File: config.mk
export PLATFORM = ihp-sg13g2
export DESIGN_NAME = trace_ram_arbiter
export DESIGN_NICKNAME = d
export VERILOG_FILES = /design/src/rtl/trace_ram_arbiter.sv
export SDC_FILE = /design/constraint.sdc
export NUM_CORES = 1
export LEC_CHECK = 0
export BUFFER_PORTS_ARGS = -buffer_cell sg13g2_buf_4
export CORE_MARGIN = 20
export CORE_UTILIZATION = 62
export CTS_CLUSTER_SIZE = 4
export DETAILED_ROUTE_END_ITERATION = 7
export MAX_ROUTING_LAYER = Metal4
export PLACE_DENSITY = 0.88
export SLEW_MARGIN = 20
export SYNTH_ARGS = -nofsm -noshare
export SYNTH_HDL_FRONTEND = slang
export SYNTH_SLANG_ARGS = --single-unit
File: constraint.sdc
create_clock -name clk -period 2.05 [get_ports clk]
set_input_delay 0.205 -clock clk [delete_from_list [all_inputs] [get_ports clk]]
set_output_delay 0.205 -clock clk [all_outputs]
set_load 0.01 [all_outputs]
File: src/rtl/trace_ram_arbiter.sv
// trace_ram_arbiter: write-port controller for the shared trace RAM.
// Sequences capture sessions (arm, run, stop-on-full or circular wrap) and
// arbitrates a single RAM write port between host writes and buffered
// capture events. Host writes always win; capture events wait in a small FIFO.
//
// state  | meaning
// -------+--------------------------------------------------------------
// S_IDLE | no session; capture strobes ignored, counters hold for readback
// S_RUN  | capturing; events buffered and written at the capture address
// S_DONE | stop-mode session filled the RAM; strobes ignored until cap_en=0

module trace_ram_arbiter #(
  parameter int ADDR_W     = 14,
  parameter int DATA_W     = 32,
  parameter int FIFO_DEPTH = 4
) (
  input  logic              clk,
  input  logic              rst,
  input  logic              host_we,
  input  logic [ADDR_W-1:0] host_waddr,
  input  logic [DATA_W-1:0] host_wdata,
  input  logic              cap_en,
  input  logic              cap_wrap,
  input  logic              cap_valid,
  input  logic [DATA_W-1:0] cap_data,
  output logic              ram_we,
  output logic [ADDR_W-1:0] ram_waddr,
  output logic [DATA_W-1:0] ram_wdata,
  output logic [ADDR_W:0]   cap_count,
  output logic [1:0]        cap_state,
  output logic              cap_overflow,
  output logic              cap_wrapped
);

  localparam int PTR_W = $clog2(FIFO_DEPTH);
  localparam logic [ADDR_W:0] COUNT_FULL = {1'b1, {ADDR_W{1'b0}}};
  localparam logic [ADDR_W:0] COUNT_LAST = COUNT_FULL - (ADDR_W+1)'(1);
  localparam logic [PTR_W:0]  FIFO_FULL_CNT = (PTR_W+1)'(FIFO_DEPTH);

  typedef enum logic [1:0] {
    S_IDLE = 2'd0,
    S_RUN  = 2'd1,
    S_DONE = 2'd2
  } cap_state_t;

  cap_state_t state_q, state_d;

  logic [DATA_W-1:0] fifo_mem [FIFO_DEPTH];
  logic [PTR_W-1:0]  rd_ptr, wr_ptr;
  logic [PTR_W:0]    fifo_cnt;

  logic              wrap_mode_q;
  logic [ADDR_W-1:0] cap_addr_q;
  logic [ADDR_W:0]   cap_count_q;
  logic              overflow_q;
  logic              wrapped_q;

  logic run, fifo_empty, fifo_full;
  logic pop, push_req, push, drop, start, flush;

  assign run        = (state_q == S_RUN);
  assign fifo_empty = (fifo_cnt == '0);
  assign fifo_full  = (fifo_cnt == FIFO_FULL_CNT);

  // Host has absolute priority; a capture pop only uses otherwise idle cycles.
  assign pop      = run && !host_we && !fifo_empty;
  assign push_req = run && cap_valid;
  // A full FIFO still accepts an event when its head leaves the same cycle.
  assign push     = push_req && (!fifo_full || pop);
  assign drop     = push_req && !push;
  assign start    = (state_q == S_IDLE) && cap_en;
  // Buffered events only survive while the session stays in RUN.
  assign flush    = !(run && (state_d == S_RUN));

  // Session state register.
  always_ff @(posedge clk) begin
    if (rst) state_q <= S_IDLE;
    else     state_q <= state_d;
  end

  // Next-state logic; stop mode ends the session on the pop that fills the RAM.
  always_comb begin
    state_d = state_q;
    case (state_q)
      S_IDLE: if (cap_en) state_d = S_RUN;
      S_RUN: begin
        if (!cap_en)
          state_d = S_IDLE;
        else if (!wrap_mode_q && pop && (cap_count_q == COUNT_LAST))
          state_d = S_DONE;
      end
      S_DONE: if (!cap_en) state_d = S_IDLE;
      default: state_d = S_IDLE;
    endcase
  end

  // Event buffer storage; contents are don't-care while empty.
  always_ff @(posedge clk) begin
    if (push) fifo_mem[wr_ptr] <= cap_data;
  end

  // Event buffer pointers and occupancy.
  always_ff @(posedge clk) begin
    if (rst || flush) begin
      rd_ptr   <= '0;
      wr_ptr   <= '0;
      fifo_cnt <= '0;
    end else begin
      if (push) wr_ptr <= wr_ptr + PTR_W'(1);
      if (pop)  rd_ptr <= rd_ptr + PTR_W'(1);
      case ({push, pop})
        2'b10:   fifo_cnt <= fifo_cnt + (PTR_W+1)'(1);
        2'b01:   fifo_cnt <= fifo_cnt - (PTR_W+1)'(1);
        default: fifo_cnt <= fifo_cnt;
      endcase
    end
  end

  // Session bookkeeping: capture address, event count and sticky flags.
  always_ff @(posedge clk) begin
    if (rst) begin
      wrap_mode_q <= 1'b0;
      cap_addr_q  <= '0;
      cap_count_q <= '0;
      overflow_q  <= 1'b0;
      wrapped_q   <= 1'b0;
    end else if (start) begin
      wrap_mode_q <= cap_wrap;
      cap_addr_q  <= '0;
      cap_count_q <= '0;
      overflow_q  <= 1'b0;
      wrapped_q   <= 1'b0;
    end else begin
      if (pop) begin
        cap_addr_q <= cap_addr_q + ADDR_W'(1);
        // A full count on a pop means the address has already wrapped once.
        if (cap_count_q == COUNT_FULL) wrapped_q   <= 1'b1;
        else                           cap_count_q <= cap_count_q + (ADDR_W+1)'(1);
      end
      if (drop) overflow_q <= 1'b1;
    end
  end

  // Registered RAM write port; address/data hold when no write is granted.
  always_ff @(posedge clk) begin
    if (rst) begin
      ram_we    <= 1'b0;
      ram_waddr <= '0;
      ram_wdata <= '0;
    end else begin
      ram_we <= host_we || pop;
      if (host_we) begin
        ram_waddr <= host_waddr;
        ram_wdata <= host_wdata;
      end else if (pop) begin
        ram_waddr <= cap_addr_q;
        ram_wdata <= fifo_mem[rd_ptr];
      end
    end
  end

  assign cap_count    = cap_count_q;
  assign cap_state    = state_q;
  assign cap_overflow = overflow_q;
  assign cap_wrapped  = wrapped_q;

endmodule

File: ihp-sg13g2_excerpts/config.mk
# From ihp-sg13g2/config.mk (excerpt)
# A value set with ?= is a default, which the design's own settings replace.
export DONT_USE_CELLS += \
sg13g2_lgcp_1 \
sg13g2_sighold \
sg13g2_slgcp_1 \
sg13g2_dfrbp_2
export MIN_ROUTING_LAYER    ?= Metal2
export MAX_ROUTING_LAYER    ?= Metal5
File: ihp-sg13g2_excerpts/tech.lef
# From ihp-sg13g2/lef/sg13g2_tech.lef (excerpt)
LAYER Metal2
  TYPE ROUTING ;
  DIRECTION VERTICAL ;
  PITCH 0.48 ;
  WIDTH 0.20 ;
END Metal2
LAYER Metal3
  TYPE ROUTING ;
  DIRECTION HORIZONTAL ;
  PITCH 0.42 ;
  WIDTH 0.20 ;
END Metal3
LAYER Metal4
  TYPE ROUTING ;
  DIRECTION VERTICAL ;
  PITCH 0.48 ;
  WIDTH 0.20 ;
END Metal4
LAYER Metal5
  TYPE ROUTING ;
  DIRECTION HORIZONTAL ;
  PITCH 0.42 ;
  WIDTH 0.20 ;
END Metal5
# From ihp-sg13g2/lef/sg13g2_stdcell.lef (excerpt)
SITE CoreSite
  CLASS CORE ;
  SIZE 0.48 BY 3.78 ;
END CoreSite
File: ihp-sg13g2_excerpts/setRC.tcl
# From ihp-sg13g2/setRC.tcl (excerpt)
# Resistance in kohm and capacitance in pF, per um of wire. Final timing uses extracted values instead.
set_layer_rc -layer Metal2 -resistance 2.53519E-03 -capacitance 1.69121E-04
set_layer_rc -layer Metal3 -resistance 1.54329E-03 -capacitance 1.82832E-04
set_layer_rc -layer Metal4 -resistance 6.31424E-04 -capacitance 1.66454E-04
set_layer_rc -layer Metal5 -resistance 6.84051E-04 -capacitance 8.57431E-05
set_wire_rc -signal -resistance 2.07259E-03 -capacitance 1.73072E-04
set_wire_rc -clock -resistance 2.48603E-03 -capacitance 1.44812E-04
File: ihp-sg13g2_excerpts/cells.lib
/* An excerpt, not the whole library; the values are those that the flow read. It holds, for a
   selection of cell families, the type with the most instances after synthesis of run 1. It also
   covers part of the worst setup path after synthesis of run 1. Some of that path's arcs have their
   delay table, with only the index points near the path's slews and loads. Where several tables fit
   an arc's edges, the slowest sets its delay; tables that set no delay on this path are left out.
   Everything else is left out. */
/* ihp-sg13g2/lib/sg13g2_stdcell_typ_1p20V_25C.lib */
library (sg13g2_stdcell_typ_1p20V_25C) {
  delay_model : table_lookup;
  capacitive_load_unit (1,pf);
  leakage_power_unit : "1pW";
  time_unit : "1ns";
  voltage_unit : "1V";
  nom_temperature : 25;
  nom_voltage : 1.2;
  operating_conditions (sg13g2_stdcell_typ_1p20V_25C) {
    process : 1;
    temperature : 25;
    voltage : 1.2;
  }
  lu_table_template (TIMING_DELAY_7x7ds1) {
    variable_1 : input_net_transition;
    variable_2 : total_output_net_capacitance;
  }
  cell (sg13g2_a21oi_1) {
    area : 9.072;
    cell_leakage_power : 114.477;
    pin (Y) {
      direction : "output";
      function : "!((A1*A2)+B1)";
    }
    pin (A1) {
      direction : "input";
      capacitance : 0.00301392;
    }
    pin (A2) {
      direction : "input";
      capacitance : 0.00304949;
    }
    pin (B1) {
      direction : "input";
      capacitance : 0.00287829;
    }
  }
  cell (sg13g2_buf_16) {
    area : 45.36;
    pin (X) {
      direction : "output";
      function : "A";
      timing () {
        related_pin : "A";
        timing_sense : positive_unate;
        timing_type : combinational;
        cell_rise (TIMING_DELAY_7x7ds1) {
          index_1 ("0.0186, 0.0966");
          index_2 ("0.001, 0.3744, 0.624");
          values ( \
            "0.0559696, 0.129942, 0.174003", \
            "0.09361, 0.168776, 0.212744" \
          );
        }
      }
    }
    pin (A) {
      direction : "input";
      capacitance : 0.0170499;
    }
  }
  cell (sg13g2_dfrbpq_1) {
    area : 48.9888;
    cell_leakage_power : 510.516;
    pin (Q) {
      direction : "output";
      function : "IQ";
      timing () {
        related_pin : "CLK";
        timing_sense : non_unate;
        timing_type : rising_edge;
        cell_rise (TIMING_DELAY_7x7ds1) {
          index_1 ("0.0186, 0.0966, 0.174");
          index_2 ("0.001, 0.0234, 0.039");
          values ( \
            "0.156312, 0.221556, 0.264872", \
            "0.193883, 0.259702, 0.303134", \
            "0.219552, 0.28525, 0.328671" \
          );
        }
      }
    }
    pin (CLK) {
      direction : "input";
      capacitance : 0.00276968;
    }
    pin (D) {
      direction : "input";
      capacitance : 0.00141962;
    }
    pin (RESET_B) {
      direction : "input";
      capacitance : 0.00508666;
    }
    ff (IQ,IQN) {
      clear : "RESET_B'";
      clocked_on : "CLK";
      next_state : "D";
    }
  }
  cell (sg13g2_inv_1) {
    area : 5.4432;
    cell_leakage_power : 63.0032;
    pin (Y) {
      direction : "output";
      function : "!(A)";
    }
    pin (A) {
      direction : "input";
      capacitance : 0.00286745;
    }
  }
  cell (sg13g2_mux2_1) {
    area : 18.144;
    cell_leakage_power : 246.339;
    pin (X) {
      direction : "output";
      function : "(!S*A0)+(S*A1)";
      timing () {
        related_pin : "S";
        timing_sense : negative_unate;
        timing_type : combinational;
        when : "(A0 * !A1)";
        cell_fall (TIMING_DELAY_7x7ds1) {
          index_1 ("0.0186, 0.0966");
          index_2 ("0.001, 0.0234, 0.039");
          values ( \
            "0.138607, 0.204684, 0.240811", \
            "0.171992, 0.237997, 0.274246" \
          );
        }
      }
    }
    pin (A0) {
      direction : "input";
      capacitance : 0.00278055;
    }
    pin (A1) {
      direction : "input";
      capacitance : 0.00288461;
    }
    pin (S) {
      direction : "input";
      capacitance : 0.00505031;
    }
  }
  cell (sg13g2_nand2_1) {
    area : 7.2576;
    cell_leakage_power : 81.2456;
    pin (Y) {
      direction : "output";
      function : "!(A*B)";
    }
    pin (A) {
      direction : "input";
      capacitance : 0.00288593;
    }
    pin (B) {
      direction : "input";
      capacitance : 0.00297812;
    }
  }
  cell (sg13g2_nand2b_2) {
    area : 14.5152;
    pin (Y) {
      direction : "output";
      function : "!(!A_N*B)";
      timing () {
        related_pin : "A_N";
        timing_sense : positive_unate;
        timing_type : combinational;
        cell_rise (TIMING_DELAY_7x7ds1) {
          index_1 ("0.0186, 0.0966");
          index_2 ("0.001, 0.0468");
          values ( \
            "0.0679004, 0.13623", \
            "0.107314, 0.176272" \
          );
        }
      }
    }
    pin (A_N) {
      direction : "input";
      capacitance : 0.00219968;
    }
    pin (B) {
      direction : "input";
      capacitance : 0.00561566;
    }
  }
  cell (sg13g2_nor4_2) {
    area : 21.7728;
    pin (Y) {
      direction : "output";
      function : "!(A+B+C+D)";
      timing () {
        related_pin : "D";
        timing_sense : negative_unate;
        timing_type : combinational;
        cell_rise (TIMING_DELAY_7x7ds1) {
          index_1 ("0.0186, 0.0966, 0.174");
          index_2 ("0.001, 0.0468, 0.078");
          values ( \
            "0.0622659, 0.339914, 0.524625", \
            "0.0865372, 0.365531, 0.550956", \
            "0.10441, 0.392836, 0.578081" \
          );
        }
      }
    }
    pin (A) {
      direction : "input";
      capacitance : 0.00575888;
    }
    pin (B) {
      direction : "input";
      capacitance : 0.00571716;
    }
    pin (C) {
      direction : "input";
      capacitance : 0.00567206;
    }
    pin (D) {
      direction : "input";
      capacitance : 0.00553397;
    }
  }
  cell (sg13g2_o21ai_1) {
    area : 9.072;
    pin (Y) {
      direction : "output";
      function : "!((A1+A2)*B1)";
      timing () {
        related_pin : "A1";
        timing_sense : negative_unate;
        timing_type : combinational;
        cell_fall (TIMING_DELAY_7x7ds1) {
          index_1 ("0.0186, 0.0966, 0.174");
          index_2 ("0.001, 0.0234");
          values ( \
            "0.0463427, 0.141384", \
            "0.0732122, 0.176555", \
            "0.089886, 0.206298" \
          );
        }
      }
    }
    pin (A1) {
      direction : "input";
      capacitance : 0.00337155;
    }
    pin (A2) {
      direction : "input";
      capacitance : 0.0033406;
    }
    pin (B1) {
      direction : "input";
      capacitance : 0.00320963;
    }
  }
}
# The excerpt's cells in the synthesized netlist of run 1
# synth_cells_by_type
lib_cell	n	area_um2
dfrbpq_1	218	10679.6
mux2_1	140	2540.2
a21oi_1	58	526.2
inv_1	54	293.9
nand2_1	42	304.8
o21ai_1	28	254.0
nor4_2	3	65.3
buf_16	2	90.7
nand2b_2	2	29.0
types not in the excerpt (28)	332	4372.7
all cells	879	19156.4

# Worst setup path after synthesis of run 1, arc by arc
# OpenSTA, ideal clock, no wires.
# synth_launch
kind	reg2reg
launch_clk_at_ns	0.0000
# synth_path_arcs
lib_cell	arc	edges	input_slew_ns	output_load_pF	cell_delay_ns
dfrbpq_1	CLK -> Q	rise -> rise	0.0000	0.0173	0.1948
buf_16	A -> X	rise -> rise	0.0798	0.0247	0.0903
nand2b_2	A_N -> Y	rise -> rise	0.0230	0.0064	0.0782
o21ai_1	A1 -> Y	rise -> fall	0.0314	0.0159	0.1147
nor4_2	D -> Y	fall -> rise	0.1105	0.0363	0.3061
buf_8	A -> X	rise -> rise	0.3606	0.0510	0.1806
mux2_1	S -> X	rise -> fall	0.0522	0.0014	0.1543
# synth_capture
arrival_ns	1.1191
required_time_ns	1.9284
slack_ns	0.8093

==> metrics, run 1 <==
status=finished clean; Hold Path Depth=3; reg2reg setup slack=0.46 ns; Syn Area/Cell=21.8 sq um; Routed wire per std cell=29.4 microns; vias in the first global route=8178; crit-path max FO=8; Leakage=510 nW; share of layout cells above drive strength 1=0.176; Max Buffers Root-to-Sink=3; fmax=0.629 GHz; setup TNS after final layout=0 ns; CTS clk-pin slew, worst paths=0.02 ns; max-fanout violation count=0; # DRC=0; die width=216 microns; critical path launch point type=register; worst-margin pin slew=0.416 ns; cell taking the most area after synthesis=dfrbpq_1; total CTS buffers=64; Synth-to-Final Area Change=33.0%; worst rel slew slack=0.834; final setup vio count=0; HP Class=in -> reg; RSZ-0062 raised after global routing=no; area share of the largest cell type after synthesis=0.557; CP Buf/Inv Count=1; Syn Inst Count=879; GRT Util Overall=0.153; number of fill cells=926; worst r2r path cells=5; largest net degree at the start of global routing=9; first-pass GRT wire length=59.4 mm; starting DRC count in detailed routing=498; Cell Rows=45; slowest stage delay, CP=0.33 ns; crit path kind=reg -> reg; CTS tree=done; arrival time at the worst endpoint=1.79 ns; total die area=46600 sq um; final hold violation count=0; height of the die=216 microns; VDD IR max=0.00806 V; Mapped Area=19200 sq um; CP Capture Type=register; Core ar.=29800 sq um; CP Cell Sequence=nor2b_1 -> buf_1 -> nand4_1 -> nor4_1 -> mux2_1; pwr dens=499 nW/um^2; Nets=1405; placed instance area=22700 sq um; Initial Util=0.643; hold endpoint=ram_waddr[10]$_SDFFE_PP0P_; Yosys warning count=1; cell family with most CP delay=simple AND/OR/NAND/NOR gates; slowest CP cell=nand4_1; final setup skew=0.0138 ns; Post-CTS Resized=0; # Taps=0; Final Cycle Share=0.776; 1st-pass router iterations=5; most frequent cells in the layout=dfrbpq_1 (218), tiehi (218), buf_4 (150); Final GP Congestion=0.660; Synth area leaders=dfrbpq_1 (56%), mux2_1 (13%), mux4_1 (6.4%); Critical Path RT=2.25 ns; initial antenna violation count=0; max-slew violation count=0; cts hold-fix bufs=0; #FFs+latches synth=218; Ant. Diodes=0; PortBufs=149; H-tree levels=3; total length of routed wires=38.8 mm; post-DP HPWL=27.4 mm; grt total ovfl=0; unique cell type count in the Yosys netlist=37; Via Count=7911; origin of the critical flop-to-flop path=cap_state[0]$_SDFF_PP0_; IO Pins=150; sequential area share after synthesis=0.557; CTS root buffer=buf_8; Worst R2R End=cap_addr_q[13]$_SDFFE_PP0P_; later-pin clock latency in the skew report=0.33 ns; Max-Cap Viols=0; DRT antenna net count=0; design area=25500 sq um; setup repair bufs after CTS=0; via-per-instance ratio=5.99; Hold Crit Start=host_waddr[10]; post-route minimum period=1.59 ns; # clock sinks=218
==> power breakdown <==
group | total (mW) | switching [mW] | internal (mW)
Clock | 5.87 | 1.62 | 4.25
Sequential | 6.19 | 0.100 | 6.09
Combinational | 0.653 | 0.280 | 0.373
Total | 12.7 | 2.00 | 10.7
==> metal layers <==
metal | wire, microns | vias to the layer above | track usage
Metal5 | 0 | - | -
Metal2 | 22000 | 3675 | 0.296
Metal1 | - | 4030 | -
Metal4 | 1010 | 0 | 0.00172
Metal3 | 15700 | 206 | 0.159
==> how the worst max path moves through the flow <==
| stage | start | to | cells after the start |
|---|---|---|---|
| global placement | cap_valid | fifo_mem[2][23]$_DFFE_PP_ | 7 |
| finish | cap_state[0]$_SDFF_PP0_ | cap_addr_q[13]$_SDFFE_PP0P_ | 5 |
| floorplan | fifo_cnt[0]$_SDFFE_PP0P_ | fifo_mem[3][10]$_DFFE_PP_ | 6 |
| global route | cap_state[0]$_SDFF_PP0_ | ram_waddr[12]$_SDFFE_PP0P_ | 7 |
| detailed placement | cap_state[0]$_SDFF_PP0_ | cap_addr_q[13]$_SDFFE_PP0P_ | 5 |
| CTS | cap_state[0]$_SDFF_PP0_ | cap_addr_q[13]$_SDFFE_PP0P_ | 5 |
==> cell usage after synthesis (all sizes together) <==
library cell / instances
a21o: 3
a21oi: 58
a221oi: 33
a22oi: 1
and2: 18
and3: 12
and4: 4
buf: 81
dfrbpq: 218
inv: 54
mux2: 142
mux4: 32
nand2: 42
nand2b: 8
nand3: 26
nand3b: 8
nand4: 15
nor2: 36
nor2b: 5
nor3: 21
nor4: 13
o21ai: 28
or2: 2
or3: 5
or4: 3
tiehi: 1
xnor2: 4
xor2: 6
==> registers in the layout, summed over array words and instances (netlist names), named ones only <==
| register | count |
|---|---|
| ram_we | 1 |
| cap_addr_q | 14 |
| ram_waddr | 14 |
| cap_state | 2 |
| cap_wrapped | 1 |
| fifo_cnt | 3 |
| wr_ptr | 2 |
| cap_count | 15 |
| cap_overflow | 1 |
| rd_ptr | 2 |
| ram_wdata | 32 |
| wrap_mode_q | 1 |
| fifo_mem | 128 |
==> stage by stage <==
step	cells	utilization	power, mW	setup slack [ns]	hold WS [ns]
after floorplan	1096	-	6.57	0.809	0.292
after global placement	1255	0.762	6.82	0.558	0.285
after detailed placement	1255	0.762	6.85	0.484	0.287
after CTS	1321	0.855	12.7	0.483	0.0460
after global routing	1321	0.855	13.0	0.330	0.0386
final	1321	0.855	12.7	0.460	0.0581
==> cells by family (layout without fill, tap and decap cells) <==
logic type / after synthesis / in the layout / share of synthesized area
multiplexers: 174 / 174 / 0.198
other: 1 / 218 / 0.000379
AND/OR/NAND/NOR: 218 / 218 / 0.108
AO/OA/AOI/OAI: 123 / 123 / 0.0683
flip-flops: 218 / 218 / 0.557
XOR/XNOR: 10 / 10 / 0.00758
buffers and inverters: 135 / 360 / 0.0600
==> tightest hold or removal path, delay by kind of cell <==
family,cells,cell delay [ns]
and+or+nand+nor,2,0.09
buffers and inverters,1,0.06
==> area by class of cell <==
| class | instances | area (sq um) | share of cell area |
|---|---|---|---|
| clock inverters | 1 | 7.26 | 0.000285 |
| flip-flops and latches | 218 | 10700 | 0.419 |
| inverters | 54 | 294 | 0.0115 |
| tie cells | 218 | 1580 | 0.0621 |
| repair buffers | 240 | 2840 | 0.112 |
| multi-input cells | 525 | 7320 | 0.287 |
| clock buffers | 65 | 2750 | 0.108 |
No activity file was read; power rests on OpenSTA's default activity.
==> inputs of run 2 (changes only) <==
--- a/config.mk
+++ b/config.mk
@@ -7,11 +7,11 @@
 export LEC_CHECK = 0
 export BUFFER_PORTS_ARGS = -buffer_cell sg13g2_buf_4
 export CORE_MARGIN = 20
-export CORE_UTILIZATION = 62
+export CORE_UTILIZATION = 52
 export CTS_CLUSTER_SIZE = 4
 export DETAILED_ROUTE_END_ITERATION = 7
 export MAX_ROUTING_LAYER = Metal4
-export PLACE_DENSITY = 0.88
+export PLACE_DENSITY = 0.78
 export SLEW_MARGIN = 20
 export SYNTH_ARGS = -nofsm -noshare
 export SYNTH_HDL_FRONTEND = slang
==> constraint.sdc (replaced) <==
create_clock -name clk -period 1.3 [get_ports clk]
set_input_delay 0.13 -clock clk [delete_from_list [all_inputs] [get_ports clk]]
set_output_delay 0.13 -clock clk [all_outputs]
set_load 0.01 [all_outputs]
==> run 2 against run 1 <==
  * Wire length rose by 2.5%
  * Via count rose by 2.2%
  * Maximum frequency rose by 27%
  * Total power rose by 59%
  * Global-route usage fell by 1.8 points
  * Clock power rose by 58%
  * Sequential share of layout area fell by 2.7 points
  * Core utilization fell by 10 points
==> metrics, run 2 (synthesized netlist as in run 1, its figures left out) <==
height of the die=232 microns (was 216 microns); GRT Util Overall=0.135 (was 0.153); CTS root buffer=buf_8 (unchanged); crit-path max FO=8 (unchanged); Via Count=8088 (was 7911); DRT antenna net count=0 (unchanged); worst rel slew slack=0.874 (was 0.834); Routed wire per std cell=27.9 microns (was 29.4 microns); # clock sinks=218 (unchanged); total CTS buffers=64 (unchanged); HP Class=in -> reg (unchanged); Layout Cells excl Fill=1427 (was 1321); status=finished clean (unchanged); CP Capture Type=register (unchanged); Final Cycle Share=0.966 (was 0.776); Net Sw Frac=0.157 (about the same); Final Core Density=0.752 (was 0.855); worst-margin pin slew=0.315 ns (was 0.416 ns); Cell Rows=50 (was 45); PortBufs=149 (unchanged); final hold violation count=0 (unchanged); post-route minimum period=1.26 ns (was 1.59 ns); slowest stage delay, CP=0.22 ns (was 0.33 ns); design area=27200 sq um (was 25500 sq um); H-tree levels=3 (unchanged); critical path launch point type=register (unchanged); VDD IR max=0.0134 V (was 0.00806 V); CTS clk-pin slew, worst paths=0.02 ns (about the same); hold_ws=0.0166 ns (was 0.0581 ns); 1st-pass router iterations=4 (was 5); Ant. Diodes=0 (unchanged); setup TNS after final layout=0 ns (unchanged); die width=232 microns (was 216 microns); Nets=1511 (was 1405); final setup vio count=0 (unchanged); pwr dens=741 nW/um^2 (was 499 nW/um^2); max-fanout violation count=0 (unchanged); most frequent cells in the layout=tiehi (218), dfrbpq_1 (216), buf_4 (159) (was dfrbpq_1 (218), tiehi (218), buf_4 (150)); Int Pwr=17.0 mW (was 10.7 mW); Leakage=827 nW (was 510 nW); # Taps=0 (unchanged); switching pwr=3.16 mW (was 2.00 mW); share of layout cells above drive strength 1=0.198 (was 0.176); starting DRC count in detailed routing=445 (was 498); Max Buffers Root-to-Sink=3 (unchanged); number of fill cells=1368 (was 926); Max-Cap Viols=0 (unchanged); total die area=53800 sq um (was 46600 sq um); largest net degree at the start of global routing=9 (unchanged); Clk pwr share=0.458 (was 0.462); CP Cell Sequence=nor2b_2 -> buf_4 -> nand4_1 -> buf_1 -> nor4_1 -> mux2_1 (was nor2b_1 -> buf_1 -> nand4_1 -> nor4_1 -> mux2_1); placed instance area=23200 sq um (was 22700 sq um); Core ar.=36200 sq um (was 29800 sq um); IO Pins=150 (unchanged); CTS tree=done (unchanged); post-DP HPWL=28.2 mm (was 27.4 mm); final setup skew=0.00577 ns (was 0.0138 ns); cell family with most CP delay=simple AND/OR/NAND/NOR gates (unchanged); # DRC=0 (unchanged); grt total ovfl=0 (unchanged); slowest CP cell=dfrbpq_1 (was nand4_1); Final GP Congestion=0.665 (was 0.660); later-pin clock latency in the skew report=0.32 ns (was 0.33 ns); initial antenna violation count=0 (unchanged); Initial Util=0.529 (was 0.643); placed insts=1285 (was 1255); Critical Path RT=1.50 ns (was 2.25 ns); via-per-instance ratio=5.67 (was 5.99); crit path kind=reg -> reg (unchanged); fmax=0.796 GHz (was 0.629 GHz); total length of routed wires=39.8 mm (was 38.8 mm); Combinational Power Share=0.058 (was 0.051); CP Buf/Inv Count=2 (was 1); most common cell after layout, fill and taps aside=tiehi; Largest register FFs=128 (unchanged); Seq pwr share=0.484 (was 0.487); arrival time at the worst endpoint=1.46 ns (was 1.79 ns); first-pass GRT wire length=61.8 mm (was 59.4 mm); Synth-to-Final Area Change=42.2% (was 33.0%); Biggest register=fifo_mem (unchanged); vias in the first global route=8658 (was 8178); max-slew violation count=0 (unchanged)
run 2: changes by cell type in the layout (fill, tap and decap cells not counted), moves of 2 or more:
cell           change
dfrbpq_2           +2
buf_8             +13
buf_4              +9
dfrbpq_1           -2
buf_1              -8
buf_2             +22
nor4_1             -2
dlygate4sd3_1     +70
nor4_2             +2
run 2: what timing repair did:
action	CTS	global route
pin swaps	1	4
setup endpoints to repair	2	93
resized for setup	0	18
setup buffers	0	6
hold buffers	67	3
hold endpoints to repair	107	6
run 2: per-layer routing:
layer / routed length [microns] / track usage / vias up
Metal4: 1600 / 0.00542 / 0
Metal5: 0 / - / -
Metal3: 15900 / 0.141 / 211
Metal2: 22300 / 0.257 / 3639
Metal1: - / - / 4238
run 2: power groups by stage:
| stage | Clock, mW | Sequential, mW | Combinational [mW] |
|---|---|---|---|
| 2_1_floorplan | 0 | 9.77 | 0.583 |
| 3_3_place_gp | 0 | 9.80 | 0.974 |
| 3_5_place_dp | 0 | 9.81 | 0.996 |
| 4_1_cts | 9.28 | 9.75 | 1.14 |
| 5_1_grt | 9.58 | 9.79 | 1.27 |
| 6_report | 9.25 | 9.76 | 1.17 |
run 2: stage by stage:
stage | power, mW | setup slack [ns]
after floorplan | 10.4 | 0.0593
after global placement | 10.8 | 0.0498
after detailed placement | 10.8 | -0.0132
after CTS | 20.2 | 0.00465
after global routing | 20.6 | -0.0181
final | 20.2 | 0.0438
run 2: worst paths after layout:
path                                               start                     endpoint  slack [ns]  cells past startpoint
worst max-delay path             cap_state[0]$_SDFF_PP0_  cap_addr_q[12]$_SDFFE_PP0P_        0.04                      6
worst min-delay path                       host_waddr[6]    ram_waddr[6]$_SDFFE_PP0P_        0.02                      3
worst min register to register  cap_wrapped$_SDFFE_PP0P_     cap_wrapped$_SDFFE_PP0P_        0.29                      2
worst max register to register   cap_state[0]$_SDFF_PP0_  cap_addr_q[12]$_SDFFE_PP0P_        0.04                      6
run 2: worst register-to-register path, stage delays in order (launching register included):
cell,delay [ns]
dfrbpq_1,0.22
nor2b_2,0.16
buf_4,0.14
nand4_1,0.13
buf_1,0.12
nor4_1,0.17
mux2_1,0.20
run 2: area by class of cell:
type                    instances  area (sq um)  area share
tie cells                     218          1580      0.0581
multi-input cells             525          7360       0.270
inverters                      54           294      0.0108
flip-flops and latches        218         10700       0.392
repair buffers                346          4560       0.168
clock buffers                  65          2750       0.101
clock inverters                 1          7.26    0.000266
==> inputs of run 3 (changes only) <==
--- a/config.mk
+++ b/config.mk
@@ -5,13 +5,15 @@
 export SDC_FILE = /design/constraint.sdc
 export NUM_CORES = 1
 export LEC_CHECK = 0
+export ABC_AREA = 1
 export BUFFER_PORTS_ARGS = -buffer_cell sg13g2_buf_4
 export CORE_MARGIN = 20
 export CORE_UTILIZATION = 52
 export CTS_CLUSTER_SIZE = 4
 export DETAILED_ROUTE_END_ITERATION = 7
 export MAX_ROUTING_LAYER = Metal4
-export PLACE_DENSITY = 0.78
+export PLACE_DENSITY = 0.79
+export SKIP_CTS_REPAIR_TIMING = 1
 export SLEW_MARGIN = 20
 export SYNTH_ARGS = -nofsm -noshare
 export SYNTH_HDL_FRONTEND = slang
==> run 3 against run 2 <==
  * The run now ends with negative setup slack unresolved
  * Cell count up 18%
  * Combinational power is 8% lower
  * Flip-flop and latch count is the same
  * Critical path type unchanged
  * Largest cell class unchanged
  * Largest power group unchanged
  * Highest routed layer unchanged
==> metrics, run 3 <==
CTS clk-pin slew, worst paths=0.02 ns (about the same); post-route minimum period=1.36 ns (was 1.26 ns); wl on Metal2=23.9 mm (was 22.3 mm); height of the die=227 microns (was 232 microns); Critical Path RT=1.50 ns (about the same); crit path kind=reg -> reg (unchanged); final setup skew=0.0134 ns (was 0.00577 ns); CTS root buffer=buf_8 (unchanged); cell taking the most area after synthesis=dfrbpq_1 (unchanged); # Taps=0 (unchanged); top-count cell post-synth=dfrbpq_1 (unchanged); critical path launch point type=register (unchanged); # DRC=0 (unchanged); max-slew violation count=0 (unchanged); Layout Cells excl Fill=1678 (was 1427); Syn Inst Count=1124 (was 879); grt total ovfl=0 (unchanged); Largest register FFs=128 (unchanged); Yosys warning count=1 (unchanged); Mapped Area=18300 sq um (was 19200 sq um); Synth-to-Final Area Change=49.1% (was 42.2%); Metal4 routed wirelength=1.75 mm (was 1.60 mm); total length of routed wires=42.8 mm (was 39.8 mm); first-pass GRT wire length=60.1 mm (was 61.8 mm); Initial Util=0.538 (was 0.529); PortBufs=149 (unchanged); Biggest register=fifo_mem (unchanged); HP Class=in -> reg (unchanged); total die area=51700 sq um (was 53800 sq um); Cell Rows=48 (was 50); status=finished, violations left (was finished clean); share of layout cells above drive strength 1=0.211 (was 0.198); most frequent cells in the layout=tiehi (218), dfrbpq_1 (212), o21ai_1 (200) (was tiehi (218), dfrbpq_1 (216), buf_4 (159)); final setup vio count=41 (was 0); initial antenna violation count=0 (unchanged); Max Buffers Root-to-Sink=3 (unchanged); Final GP Congestion=0.647 (was 0.665); later-pin clock latency in the skew report=0.33 ns (was 0.32 ns); CP Capture Type=register (unchanged); max-fanout violation count=0 (unchanged); CTS tree=done (unchanged); largest net degree at the start of global routing=9 (unchanged); failing checks=negative setup slack; 1st-pass router iterations=5 (was 4); arrival time at the worst endpoint=1.55 ns (was 1.46 ns); die width=227 microns (was 232 microns); # clock sinks=218 (unchanged); via-per-instance ratio=5.66 (was 5.67); total CTS buffers=64 (unchanged); RSZ-0062 raised after global routing=yes; crit-path max FO=4 (was 8); DRT antenna net count=0 (unchanged); Routed wire per std cell=25.5 microns (was 27.9 microns); Post-synth top cells=dfrbpq_1 (218), o21ai_1 (200), nand2_1 (193), a21oi_1 (121), inv_1 (104) (was dfrbpq_1 (218), mux2_1 (140), a21oi_1 (58), inv_1 (54), nand2_1 (42)); worst-margin pin slew=0.234 ns (was 0.315 ns); vias in the first global route=9143 (was 8658); Final WS setup=-0.0568 ns (was 0.0438 ns); Syn Area/Cell=16.3 sq um (was 21.8 sq um); worst rel slew slack=0.907 (was 0.874); area share of the largest cell type after synthesis=0.585 (was 0.557); IO Pins=150 (unchanged); footprint of the multi-input gates=6510 sq um (was 7360 sq um); unique cell type count in the Yosys netlist=30 (was 37); Via Count=9497 (was 8088); VDD IR max=0.0322 V (was 0.0134 V); H-tree levels=3 (unchanged); GRT Util Overall=0.135 (about the same); placed insts=1581 (was 1285); #FFs+latches synth=218 (unchanged); fmax=0.737 GHz (was 0.796 GHz); Ant. Diodes=0 (unchanged); post-DP HPWL=29.6 mm (was 28.2 mm); predominant post-synthesis flop cell=dfrbpq_1 (unchanged); Final Cycle Share=1.04 (was 0.966); sequential area share after synthesis=0.585 (was 0.557); Metal3 WL post-DR=17.1 mm (was 15.9 mm); Placement Setup Slack=-0.0922 ns (was -0.0132 ns); number of fill cells=1232 (was 1368); Leakage=682 nW (was 827 nW); final hold violation count=0 (unchanged); Core ar.=34000 sq um (was 36200 sq um); Max-Cap Viols=0 (unchanged); starting DRC count in detailed routing=597 (was 445); pwr dens=736 nW/um^2 (was 741 nW/um^2); Nets=1762 (was 1511); Register Area=10700 sq um (about the same); Synth area leaders=dfrbpq_1 (58%), o21ai_1 (9.9%), nand2_1 (7.7%) (was dfrbpq_1 (56%), mux2_1 (13%), mux4_1 (6.4%)); most common cell after layout, fill and taps aside=tiehi (unchanged)
run 3: cell count changes after synthesis, moves of 10 or more:
cell | previous run | this run
and3_1 | 12 | 0
a22oi_1 | 1 | 14
mux4_1 | 32 | 0
o21ai_1 | 28 | 200
a21oi_1 | 58 | 121
nor4_1 | 10 | 0
nand2_1 | 42 | 193
and2_1 | 18 | 6
inv_1 | 54 | 104
mux2_1 | 140 | 0
nand4_1 | 15 | 5
nor2_1 | 35 | 81
run 3: path summary, 6_finish.rpt:
check	start	end	slack [ns]	depth (start not counted)
min	cap_data[29]	fifo_mem[3][29]$_DFFE_PP_	0.05	3
max	cap_state[0]$_SDFF_PP0_	cap_count[7]$_SDFFE_PP0P_	-0.06	11
min reg2reg	fifo_mem[3][19]$_DFFE_PP_	fifo_mem[3][19]$_DFFE_PP_	0.28	2
max reg2reg	cap_state[0]$_SDFF_PP0_	cap_count[7]$_SDFFE_PP0P_	-0.06	11
run 3: through the flow:
step	area, sq um	hold slack, ns	power [mW]	util	setup TNS (ns)
after floorplan	19800	0.233	10.2	-	-0.00953
after global placement	22800	0.277	10.7	0.670	0
after detailed placement	22800	0.281	10.7	0.670	-2.20
after CTS	25500	-0.0335	19.9	0.751	-2.85
after global routing	27200	0.0236	20.5	0.802	-12.20
final	27200	0.0454	20.0	0.802	-0.802
run 3: worst max-delay path, cell delays in order, from the launching register on:
cell,delay [ns]
dfrbpq_2,0.19
inv_4,0.03
nor2_2,0.08
nand3_1,0.14
buf_2,0.14
a21oi_2,0.09
inv_2,0.07
nor3_2,0.11
and2_1,0.13
nand2_2,0.07
nor2_1,0.12
nor3_2,0.06
run 3: where the power goes:
group          internal, mW  switching, mW  total (mW)
logic                 0.507          0.575        1.08
registers              9.56          0.129        9.69
clock network          6.70           2.57        9.27
total                  16.8           3.28        20.0
run 3: cells by family (layout without fill, tap and decap cells):
logic type / Yosys count / in the layout / synth area share
AOI/OAI and AO/OA: 370 / 370 / 0.195
xor gates and xnor gates: 6 / 6 / 0.00477
buffers and inverters: 183 / 520 / 0.0674
DFF: 218 / 218 / 0.585
other: 1 / 218 / 0.000397
and+or+nand+nor: 346 / 346 / 0.147
run 3: layout make-up:
cell class	instances	share of cell area
Inverter	106	0.0216
Clock inverter	1	0.000266
Multi-Input combinational cell	722	0.239
Sequential cell	218	0.392
Timing Repair Buffer	348	0.187
Clock buffer	65	0.101
Tie cell	218	0.0581
run 3: metal layers:
metal   vias to the layer above  part of all wire  global-route usage
Metal5                        -                 0                   -
Metal1                     4867                 -                   -
Metal3                      329              0.40               0.148
Metal2                     4301              0.56               0.254
Metal4                        0             0.041            0.000341
